--- src/rtl/dma_block_writer.sv ---
// dma_block_writer: moves device blocks into memory as one burst per block.
// The CPU issues a base address and block count. The engine requests the
// bus, walks the device offsets, writes each block as a single burst, and
// then pulses dma_end. Every output is decoded from the state register or
// held in a register, so no input reaches an output combinationally.
module dma_block_writer #(
  parameter int WORD_SIZE   = 16,
  parameter int BLOCK_WORDS = 4,
  parameter int MAX_BLOCKS  = 3,
  parameter int OFFSET_W    = 2,
  parameter int LEN_W       = 4
) (
  input  logic                            clk,
  input  logic                            reset_n,
  input  logic                            cmd_valid,
  input  logic [WORD_SIZE-1:0]            cmd_addr,
  input  logic [LEN_W-1:0]                cmd_length,
  input  logic                            bg,
  output logic                            br,
  output logic [OFFSET_W-1:0]             dev_offset,
  input  logic [WORD_SIZE*BLOCK_WORDS-1:0] dev_data,
  output logic                            mem_write,
  output logic [WORD_SIZE-1:0]            mem_addr,
  output logic [WORD_SIZE*BLOCK_WORDS-1:0] mem_data,
  input  logic                            mem_ack,
  output logic                            dma_end,
  output logic                            busy
);

  localparam int DATA_W = WORD_SIZE * BLOCK_WORDS;

  typedef enum logic [2:0] {
    S_IDLE,
    S_REQ,
    S_LOAD,
    S_CAPT,
    S_WRITE,
    S_NEXT,
    S_DONE
  } state_t;

  state_t               r_state;
  state_t               w_next_state;
  logic [WORD_SIZE-1:0] r_addr;
  logic [LEN_W-1:0]     r_len;
  logic [LEN_W-1:0]     r_blk;
  logic [WORD_SIZE-1:0] r_mem_addr;
  logic [DATA_W-1:0]    r_mem_data;

  logic [LEN_W-1:0]     w_len_clamped;
  logic [LEN_W-1:0]     w_blk_inc;
  logic [WORD_SIZE-1:0] w_burst_addr;

  // Requested length saturates at the device depth.
  assign w_len_clamped = (cmd_length > LEN_W'(MAX_BLOCKS)) ? LEN_W'(MAX_BLOCKS)
                                                           : cmd_length;
  assign w_blk_inc     = r_blk + LEN_W'(1);
  // Burst base address; wraps modulo 2^WORD_SIZE by construction.
  assign w_burst_addr  = r_addr + (WORD_SIZE'(r_blk) * WORD_SIZE'(BLOCK_WORDS));

  // State register.
  // NOTE: clocked blocks use non-blocking (<=) so every register samples
  // the pre-edge values of the others, independent of block ordering.
  always_ff @(posedge clk or negedge reset_n) begin
    if (!reset_n) begin
      r_state <= S_IDLE;
    end else begin
      r_state <= w_next_state;
    end
  end

  // Next-state decode.
  // NOTE: the default assignment first guarantees a value on every path,
  // so no latch is inferred when a case arm leaves the signal untouched.
  always_comb begin
    w_next_state = r_state;
    unique case (r_state)
      S_IDLE: begin
        if (cmd_valid) begin
          w_next_state = (w_len_clamped == '0) ? S_DONE : S_REQ;
        end
      end
      S_REQ: begin
        if (bg) begin
          w_next_state = S_LOAD;
        end
      end
      S_LOAD:  w_next_state = S_CAPT;
      S_CAPT:  w_next_state = S_WRITE;
      S_WRITE: begin
        // Bus grant is deliberately ignored: a started burst always completes.
        if (mem_ack) begin
          w_next_state = S_NEXT;
        end
      end
      S_NEXT: begin
        if (w_blk_inc == r_len) begin
          w_next_state = S_DONE;
        end else if (bg) begin
          w_next_state = S_LOAD;
        end else begin
          // CPU reclaimed the bus between blocks; ask for it again.
          w_next_state = S_REQ;
        end
      end
      S_DONE:  w_next_state = S_IDLE;
      default: w_next_state = S_IDLE;
    endcase
  end

  // Command latch, block counter and burst address/data registers.
  always_ff @(posedge clk or negedge reset_n) begin
    if (!reset_n) begin
      r_addr     <= '0;
      r_len      <= '0;
      r_blk      <= '0;
      r_mem_addr <= '0;
      r_mem_data <= '0;
    end else begin
      unique case (r_state)
        S_IDLE: begin
          if (cmd_valid) begin
            r_addr <= cmd_addr;
            r_len  <= w_len_clamped;
            r_blk  <= '0;
          end
        end
        S_CAPT: begin
          // Device data has had the whole LOAD cycle to settle.
          r_mem_data <= dev_data;
          r_mem_addr <= w_burst_addr;
        end
        S_NEXT: begin
          r_blk <= w_blk_inc;
        end
        default: begin
        end
      endcase
    end
  end

  // Moore outputs: bus is requested and held from REQ through NEXT.
  assign br         = (r_state == S_REQ)  || (r_state == S_LOAD) ||
                      (r_state == S_CAPT) || (r_state == S_WRITE) ||
                      (r_state == S_NEXT);
  // Offset is presented only while the device is being read; all ones
  // otherwise so the device tristates its data.
  assign dev_offset = ((r_state == S_LOAD) || (r_state == S_CAPT))
                      ? r_blk[OFFSET_W-1:0] : '1;
  assign mem_write  = (r_state == S_WRITE);
  assign mem_addr   = r_mem_addr;
  assign mem_data   = r_mem_data;
  assign dma_end    = (r_state == S_DONE);
  assign busy       = (r_state != S_IDLE);

endmodule

--- config.mk ---
export PLATFORM = ihp-sg13g2
export DESIGN_NAME = dma_block_writer
export DESIGN_NICKNAME = d
export VERILOG_FILES = /design/src/rtl/dma_block_writer.sv
export SDC_FILE = /design/constraint.sdc
export NUM_CORES = 1
export LEC_CHECK = 0
export BUFFER_PORTS_ARGS = -buffer_cell sg13g2_buf_2
export CAP_MARGIN = 20
export CORE_ASPECT_RATIO = 1.4
export CORE_MARGIN = 30
export CORE_UTILIZATION = 30
export DETAILED_ROUTE_END_ITERATION = 12
export HOLD_SLACK_MARGIN = 0.05
export PLACE_DENSITY = 0.59
export SLEW_MARGIN = 20
export SYNTH_ARGS = -nofsm -noshare
export SYNTH_HDL_FRONTEND = slang
export SYNTH_SLANG_ARGS = --single-unit
--- constraint.sdc ---
create_clock -name clk -period 1.5 [get_ports clk]
set_input_delay 0.075 -clock clk [delete_from_list [all_inputs] [get_ports clk]]
set_output_delay 0.075 -clock clk [all_outputs]
set_load 0.02 [all_outputs]
==> impl_metrics.json, run 1 <==
{
  "status": "finished, violations left",
  "violations": "fanout limit",
  "synth_top_area_frac": 0.6103,
  "rsz0062_at_grt": "no",
  "final_area_um2": 12470,
  "drive_gt1_frac": 0.3022,
  "core_um2": 27740,
  "die_w_um": 201.7,
  "synth.avg_cell_area_um2": 22.41,
  "power_frac_comb": 0.310,
  "die_y_um": 258.3,
  "crit_path_max_fanout": 8,
  "critical_path_class": "reg2reg",
  "timing.rr.end": "mem_addr[9]$_DFFE_PN0P_",
  "synthMuxAreaShare": 0.1808,
  "routedWlPerCell_um": 32.55,
  "grt_pass1_wl_um": 32560,
  "antenna_found_initial": 0,
  "yosysTopAreaCell": "dfrbpq_1",
  "cts_sinks": 105,
  "n_tap_cell": 0,
  "holdBufCountCts": 85,
  "synth_xor_area_frac": 0.01378,
  "swShare": 0.2643,
  "synth_seq_cells": 105,
  "drv_fanout": 1,
  "crit_path_start_kind": "flop",
  "start_util": 0.3038,
  "routabilityCongestion": 0.5910,
  "synth_comb_area_leader": "multiplexers",
  "netlist_area_um2": 8428,
  "dpl.hpwl_um": 17320,
  "synth_compound_area_frac": 0.05338,
  "p_leak_nw": 1071,
  "top_layer_used": "Metal4",
  "slowest_delay_ns": 0.35,
  "grt_start_max_net_pins": 17,
  "hold_viol_final": 0,
  "synth_nets": 465,
  "drv_slew": 0,
  "relSlewSlack": 0.8404,
  "synth_simple_gate_area_frac": 0.1104,
  "ios": 175,
  "finalWirelength_um": 22300,
  "path_clk_slew_ns": 0.03,
  "min_path_type": "in2async",
  "clk_latency_ns": 0.31,
  "io_buffers": 174,
  "power.density_nw_per_um2": 1004,
  "fmax_mhz": 758.5,
  "yosys_warnings": 1,
  "p_sw_mw": 3.308,
  "dr_wl_metal3_um": 9915,
  "areaGrowthSynthToFinish_pct": 47.92,
  "fin_crit_ns": 1.318,
  "tns_ns": 0,
  "placed_area_um2": 10270,
  "required_ns": 1.68,
  "vdd_ir_drop_max_v": 0.01113,
  "firstDrtPassIters": 5,
  "synthTopCellsByArea": "dfrbpq_1 (61%), mux2_1 (18%), o21ai_1 (2.8%)",
  "nNetsFinal": 769,
  "maxCapViolations": 0,
  "cp_top_family": "simple AND/OR/NAND/NOR gates",
  "grt_pass1_vias": 4121,
  "drc": 0,
  "fin_ws_ns": 0.1816,
  "wl_metal4_um": 180,
  "cts_setup_buffers": 0,
  "vias": 3844,
  "path_buf_inv": 1,
  "r2r.worst_path.cells": 6,
  "rows": 52,
  "setup_violations": 0,
  "syn_inst": 376,
  "tightestPinTransition_ns": 0.4002,
  "crit_chain": "nor2_2 > nor3_1 > a221oi_1 > buf_2 > or4_1 > nand3_1",
  "cts_max_level": 4,
  "antenna_cells": 0,
  "grt_usage": 0.05712,
  "worst_setup_path_end_kind": "flop",
  "numCtsBuffers": 17,
  "yosysSeqAreaShare": 0.6103,
  "fin_skew_ns": 0.02410,
  "ant_nets": 0,
  "cts_tree": "built",
  "grt_overflow": 0,
  "root_buffer": "buf_8",
  "p_total_mw": 12.52,
  "crit-reg2reg-launch": "r_blk[3]$_DFFE_PN0P_",
  "dieArea_um2": 52090,
  "metal2_length_um": 12200,
  "cts_buffer_depth": 2,
  "dpl_worst_slack_ns": 0.1703,
  "routed_via_density": 5.612,
  "slowest_stage": "a221oi_1",
  "power_frac_clock": 0.196,
  "intPower_mw": 9.207,
  "drtIter0Drc": 163,
  "r2r_slack_ns": 0.18,
  "synth.distinct_cells": 29,
  "period_share": 0.8790,
  "critPathArrivalTime_ns": 1.50,
  "seq_power_share": 0.495,
  "ctsResizeCount": 0
}
cells by family after synthesis:
logic type	after synthesis
simple gates	104
xor+xnor	8
flops	105
mux	84
buf+inv	29
compound gates	46
state kept, by name, summed over array words and instances (netlist names):
name and count:
r_addr 16, r_len 2, r_state 3, mem_data 64, mem_addr 16, r_blk 4
through the flow:
stage | instances | util | hold slack (ns)
global placement | 575 | 0.3704 | 0.2644
floorplan | 376 | - | 0.1720
detailed placement | 575 | 0.3704 | 0.2669
finish | 685 | 0.4494 | 0.1285
global route | 685 | 0.4494 | 0.1105
CTS | 684 | 0.4488 | 0.07654
worst max path at each step:
stage                    startpoint                        to  slack (ns)  cells after the start
2_1_floorplan  r_blk[3]$_DFFE_PN0P_  mem_addr[10]$_DFFE_PN0P_        0.42                      7
6_report       r_blk[3]$_DFFE_PN0P_   mem_addr[9]$_DFFE_PN0P_        0.18                      6
3_5_place_dp   r_blk[3]$_DFFE_PN0P_   mem_addr[9]$_DFFE_PN0P_        0.17                      6
4_1_cts        r_blk[3]$_DFFE_PN0P_   mem_addr[9]$_DFFE_PN0P_        0.18                      6
5_1_grt        r_blk[3]$_DFFE_PN0P_   mem_addr[8]$_DFFE_PN0P_       0.009                      6
3_3_place_gp   r_blk[3]$_DFFE_PN0P_  mem_addr[10]$_DFFE_PN0P_        0.23                      6
area by class of cell:
| class | instances | area [um2] |
|---|---|---|
| Clock inverter | 7 | 38.10 |
| Clock buffer | 17 | 749.3 |
| Fill cell | 1569 | 15270 |
| Inverter | 8 | 43.55 |
| Timing Repair Buffer | 306 | 3471 |
| Multi-Input combinational cell | 242 | 3021 |
| Sequential cell | 105 | 5144 |
layer usage:
| metal | global-route usage | vias to the layer above |
|---|---|---|
| Metal4 | 0 | 0 |
| Metal5 | 0 | - |
| Metal3 | 0.09012 | 33 |
| Metal1 | - | 2020 |
| Metal2 | 0.1450 | 1791 |
worst reg2reg max path, stage by stage, from the launching register on:
cell,delay (ns)
dfrbpq_1,0.25
nor2_2,0.13
nor3_1,0.08
a221oi_1,0.35
buf_2,0.22
or4_1,0.11
nand3_1,0.07
power by group through the flow:
stage | sequential, mW | combinational (mW) | clock [mW]
floorplan | 6.68 | 1.65 | 0
global placement | 6.20 | 3.74 | 0
detailed placement | 6.23 | 3.78 | 0
CTS | 6.20 | 3.93 | 2.51
global route | 6.32 | 4.21 | 2.61
finish | 6.19 | 3.88 | 2.45
placed cells by master (no fill, tap or decap):
cell / synthesis / routed
buf_2: 11 / 178
dfrbpq_1: 105 / 105
dlygate4sd3_1: 0 / 86
mux2_1: 84 / 84
buf_1: 6 / 33
nand2_1: 26 / 26
o21ai_1: 26 / 26
nand3_1: 17 / 17
nor2_1: 16 / 16
buf_16: 0 / 16
inv_1: 8 / 15
a21oi_1: 11 / 11
and2_1: 10 / 10
buf_8: 2 / 10
nor3_1: 7 / 7
or4_1: 7 / 7
xnor2_1: 7 / 7
nor2b_1: 5 / 5
a21o_1: 5 / 5
or2_1: 3 / 3
nor4_1: 3 / 3
nand2b_1: 2 / 2
and3_1: 2 / 2
a221oi_1: 2 / 2
nor2_2: 2 / 2
a22oi_1: 2 / 2
nand4_1: 2 / 2
nand3b_1: 1 / 1
nand2_2: 1 / 1
xor2_1: 1 / 1
synthesized netlist by cell type:
cell type,count
a21o_1,5
a21oi_1,11
a221oi_1,2
a22oi_1,2
and2_1,10
and3_1,2
buf_1,6
buf_2,11
buf_4,2
buf_8,2
dfrbpq_1,105
inv_1,8
mux2_1,84
nand2_1,26
nand2_2,1
nand2b_1,2
nand3_1,17
nand3b_1,1
nand4_1,2
nor2_1,16
nor2_2,2
nor2b_1,5
nor3_1,7
nor4_1,3
o21ai_1,26
or2_1,3
or4_1,7
xnor2_1,7
xor2_1,1
Power figures use the tool's default switching activity.
==> run 2: changes to the inputs <==
--- a/config.mk
+++ b/config.mk
@@ -13,6 +13,7 @@
 export DETAILED_ROUTE_END_ITERATION = 12
 export HOLD_SLACK_MARGIN = 0.05
 export PLACE_DENSITY = 0.59
+export SETUP_SLACK_MARGIN = 0.4
 export SLEW_MARGIN = 20
 export SYNTH_ARGS = -nofsm -noshare
 export SYNTH_HDL_FRONTEND = slang
==> impl_metrics.json, run 2 (same netlist as run 1, synthesis figures left out) <==
{
  "status": "finished, violations left",
  "violations": "fanout limit",
  "die_y_um": 258.3,
  "period_share": 0.7138,
  "grt_overflow": 0,
  "min_path_type": "in2async",
  "finalWirelength_um": 23070,
  "drv_slew": 0,
  "drv_fanout": 1,
  "numCtsBuffers": 17,
  "fin_skew_ns": 0.02364,
  "intPower_mw": 9.472,
  "stdcell_count": 718,
  "cts_max_level": 4,
  "antenna_cells": 0,
  "die_w_um": 201.7,
  "io_buffers": 174,
  "path_clk_slew_ns": 0.03,
  "fmax_mhz": 934.0,
  "p_sw_mw": 3.413,
  "routabilityCongestion": 0.5910,
  "drive_gt1_frac": 0.3426,
  "fin_crit_ns": 1.071,
  "drc": 0,
  "tightestPinTransition_ns": 0.3463,
  "cts_sinks": 105,
  "crit_path_start_kind": "flop",
  "dieArea_um2": 52090,
  "rows": 52,
  "layout_common_cells": "buf_2 (184), dfrbpq_1 (93), dlygate4sd3_1 (86)",
  "hold_viol_final": 0,
  "relSlewSlack": 0.8619,
  "swShare": 0.2648,
  "grt_start_max_net_pins": 17,
  "r2r.worst_path.cells": 6,
  "vdd_ir_drop_max_v": 0.01601,
  "clk_latency_ns": 0.31,
  "grt_pass1_vias": 4183,
  "seq_power_share": 0.482,
  "cts_buffer_depth": 2,
  "routed_via_density": 5.652,
  "grt_pass1_wl_um": 32940,
  "dpl.hpwl_um": 17320,
  "r2r_slack_ns": 0.43,
  "dpl_worst_slack_ns": 0.1703,
  "start_util": 0.3038,
  "tns_ns": 0,
  "critPathArrivalTime_ns": 1.26,
  "largest_reg_flops": 64,
  "maxCapViolations": 0,
  "power.density_nw_per_um2": 991.6,
  "crit_path_max_fanout": 5,
  "power_frac_clock": 0.190,
  "rsz0062_at_grt": "yes",
  "n_tap_cell": 0,
  "crit-reg2reg-launch": "r_addr[8]$_DFFE_PN0P_",
  "final_common_cell": "buf_2",
  "worst_setup_path_end_kind": "flop",
  "p_leak_nw": 1047,
  "setup_violations": 0,
  "grt_usage": 0.05777,
  "power_frac_comb": 0.327,
  "drtIter0Drc": 172,
  "required_ns": 1.69,
  "areaGrowthSynthToFinish_pct": 54.19,
  "ant_nets": 0,
  "vias": 4058,
  "antenna_found_initial": 0,
  "nNetsFinal": 802,
  "fin_ws_ns": 0.4294,
  "dp_cells": 575,
  "crit_path_start": "r_addr[8]$_DFFE_PN0P_",
  "p_total_mw": 12.89,
  "firstDrtPassIters": 4,
  "routedWlPerCell_um": 32.13,
  "ios": 175,
  "root_buffer": "buf_8",
  "core_um2": 27740,
  "critical_path_class": "reg2reg",
  "cts_tree": "built",
  "timing.rr.end": "mem_addr[15]$_DFFE_PN0P_"
}
-- run 2: critical path, stage by stage, from the launching register on --
cell and delay (ns):
dfrbpq_1 0.22, nand4_1 0.16, buf_1 0.11, nor2_2 0.10
nand4_1 0.15, or4_1 0.19, nand3_1 0.04
-- run 2: layer usage --
metal	vias up	global-route usage	wire, um
Metal5	-	0	3
Metal4	2	0.0002569	250
Metal3	53	0.09090	10150
Metal2	1915	0.1467	12670
Metal1	2088	-	-
-- run 2: layout make-up --
cell class / count / area (um2)
Sequential cell: 105 / 5166
Inverter: 8 / 47.17
Timing Repair Buffer: 339 / 3934
Fill cell: 1548 / 14740
Multi-Input combinational cell: 242 / 3061
Clock buffer: 17 / 749.3
Clock inverter: 7 / 38.10
-- run 2: stage by stage --
stage,hold WS (ns),util,cell area [um2]
3_5_place_dp,0.2669,0.3704,10270
6_report,0.1300,0.4685,12990
4_1_cts,0.08109,0.4546,12610
2_1_floorplan,0.1720,-,8428
5_1_grt,0.1105,0.4685,12990
3_3_place_gp,0.2644,0.3704,10270
-- run 2: worst max path at each step --
stage,slack (ns),to,cells after the start
3_3_place_gp,0.23,mem_addr[10]$_DFFE_PN0P_,6
4_1_cts,0.40,r_len[1]$_DFFE_PN0P_,5
3_5_place_dp,0.17,mem_addr[9]$_DFFE_PN0P_,6
2_1_floorplan,0.42,mem_addr[10]$_DFFE_PN0P_,7
5_1_grt,0.34,mem_addr[15]$_DFFE_PN0P_,6
6_report,0.43,mem_addr[15]$_DFFE_PN0P_,6
-- run 2: timing repair --
action / in CTS / in global routing
hold buffers: 85 / 1
pin swaps: 4 / 16
setup endpoints to repair: 98 / 100
gates resized for setup: 13 / 37
endpoints found under the hold margin: 84 / 1
setup buffers: 12 / 21
-- run 2: power groups by stage --
| stage | Sequential (mW) | Clock (mW) | Combinational [mW] |
|---|---|---|---|
| detailed placement | 6.23 | 0 | 3.78 |
| finish | 6.22 | 2.45 | 4.22 |
| floorplan | 6.68 | 0 | 1.65 |
| global placement | 6.20 | 0 | 3.74 |
| global route | 6.34 | 2.61 | 4.56 |
| CTS | 6.21 | 2.51 | 4.02 |
==> run 3: changes to the inputs <==
==> constraint.sdc (replaced) <==
create_clock -name clk -period 1 [get_ports clk]
set_input_delay 0.05 -clock clk [delete_from_list [all_inputs] [get_ports clk]]
set_output_delay 0.05 -clock clk [all_outputs]
set_load 0.02 [all_outputs]
==> impl_metrics.json, run 3 (same netlist as run 1, synthesis figures left out) <==
{
  "required_ns": 1.17,
  "tightestPinTransition_ns": 0.2821,
  "final_common_cell": "buf_1",
  "drv_fanout": 1,
  "drive_gt1_frac": 0.4516,
  "n_tap_cell": 0,
  "vdd_ir_drop_max_v": 0.01635,
  "path_buf_inv": 2,
  "start_util": 0.3038,
  "antenna_cells": 0,
  "post-route-util": 0.5752,
  "drc": 0,
  "die_w_um": 201.7,
  "stdcell_count": 837,
  "core_um2": 27740,
  "layout_common_cells": "buf_1 (134), buf_2 (118), buf_8 (103)",
  "rsz0062_at_grt": "yes",
  "violations": "fanout limit, setup timing",
  "crit_chain": "nor2_2 > nor3_2 > a221oi_1 > buf_8 > buf_8 > or4_1 > nand3_1",
  "worstSetupPathDepth": 7,
  "grt_start_max_net_pins": 17,
  "r2r.worst_path.cells": 7,
  "drv_slew": 0,
  "clk_latency_ns": 0.30,
  "status": "finished, violations left",
  "hold_viol_final": 0,
  "dr_wl_metal3_um": 10240,
  "dp_cells": 614,
  "min_path_type": "in2reg",
  "metal2_length_um": 14730,
  "cts_sinks": 105,
  "cts_max_level": 4,
  "critPathArrivalTime_ns": 1.21,
  "numCtsBuffers": 17,
  "path_clk_slew_ns": 0.03,
  "nNetsFinal": 913,
  "antenna_found_initial": 0,
  "largest_reg_flops": 64,
  "cts_tree": "built",
  "fin_ws_ns": -0.04449,
  "ant_nets": 0,
  "fmax_mhz": 957.4,
  "routedWlPerCell_um": 30.36,
  "cpMostUsedCell": "buf_8",
  "worst_setup_path_end_kind": "flop",
  "dieArea_um2": 52090,
  "vias": 4405,
  "relSlewSlack": 0.8875,
  "routabilityCongestion": 0.5864,
  "grt_pass1_wl_um": 36870,
  "period_share": 1.044,
  "grt_usage": 0.06410,
  "io_buffers": 174,
  "die_y_um": 258.3,
  "min_path_cells": 4,
  "power.density_nw_per_um2": 1508,
  "p_leak_nw": 947.2,
  "maxCapViolations": 0,
  "rows": 52,
  "slowest_delay_ns": 0.21,
  "crit_path_max_fanout": 7,
  "drtIter0Drc": 221,
  "finalWirelength_um": 25410,
  "areaGrowthSynthToFinish_pct": 89.30,
  "critical_path_class": "reg2reg",
  "setup_violations": 10,
  "wl_metal4_um": 442,
  "firstDrtPassIters": 4,
  "routed_via_density": 5.263,
  "p_total_mw": 24.05,
  "fin_skew_ns": 0.01600,
  "dpl.hpwl_um": 17490,
  "cts_buffer_depth": 2,
  "fin_crit_ns": 1.044,
  "crit_path_start_kind": "flop",
  "root_buffer": "buf_8",
  "ios": 175,
  "dpl_worst_slack_ns": -0.07492,
  "grt_overflow": 0,
  "slowest_stage": "a221oi_1",
  "grt_pass1_vias": 4663,
  "cp_top_family": "simple AND/OR/NAND/NOR gates"
}
## run 3: cell count changes in the layout (fill, tap and decap cells not counted), moves of 5 or more
cell | before | now
buf_1 | 49 | 134
buf_16 | 20 | 33
buf_2 | 184 | 118
buf_4 | 6 | 1
buf_8 | 11 | 103
dfrbpq_1 | 93 | 16
dfrbpq_2 | 12 | 89
nand2_1 | 25 | 17
nand2_2 | 2 | 10
## run 3: timing repair
action,in CTS,in global routing
setup endpoints to repair,191,191
pin swaps,16,15
hold buffers,86,0
setup buffers,74,31
endpoints found under the hold margin,88,0
resized for setup,235,22
## run 3: cell type report
cell class                      count  area [um2]
Inverter                            8       58.06
Clock inverter                      7       38.10
Sequential cell                   105        5305
Multi-Input combinational cell    242        3164
Fill cell                        1328       11780
Clock buffer                       25       807.4
Timing Repair Buffer              450        6581
## run 3: worst paths after layout
path,from,endpoint,slack (ns)
worst max-delay path,r_addr[5]$_DFFE_PN0P_,mem_addr[15]$_DFFE_PN0P_,-0.04
worst min-delay path,cmd_length[0],r_state[1]$_DFFE_PN0P_,0.07
worst max register to register,r_addr[5]$_DFFE_PN0P_,mem_addr[15]$_DFFE_PN0P_,-0.04
worst min register to register,r_addr[1]$_DFFE_PN0P_,r_addr[1]$_DFFE_PN0P_,0.33
max in group asynchronous,reset_n,r_addr[10]$_DFFE_PN0P_,0.51
min in group asynchronous,reset_n,r_addr[15]$_DFFE_PN0P_,0.09
## run 3: per-layer routing
layer / part of all wire / GRT usage
Metal2: 0.58 / 0.1722
Metal4: 0.017 / 0.001541
Metal5: 0 / 0
Metal3: 0.40 / 0.09272
## run 3: per-stage QoR
| step | area [um2] | setup TNS [ns] | hold slack [ns] |
|---|---|---|---|
| 4_1_cts | 15610 | -0.1825 | 0.05180 |
| 5_1_grt | 15950 | -1.801 | 0.06481 |
| 3_5_place_dp | 10800 | -0.9319 | 0.2415 |
| 6_report | 15950 | -0.3224 | 0.06969 |
| 3_3_place_gp | 10800 | -0.1479 | 0.2382 |
| 2_1_floorplan | 8920 | -0.2547 | 0.1470 |
## run 3: worst reg2reg max path: cells and delay by family, from the launching register on
kind                   cells  stage delay, ns
AO/OA/AOI/OAI              1            0.21
buffers and inverters      2            0.21
flip-flops                 1            0.19
AND/OR/NAND/NOR            4            0.31
## run 3: where the power goes
group / switching, mW / internal [mW]
sequential: 1.05 / 8.80
clock: 1.31 / 2.51
combinational: 3.75 / 6.64
total: 6.10 / 17.9
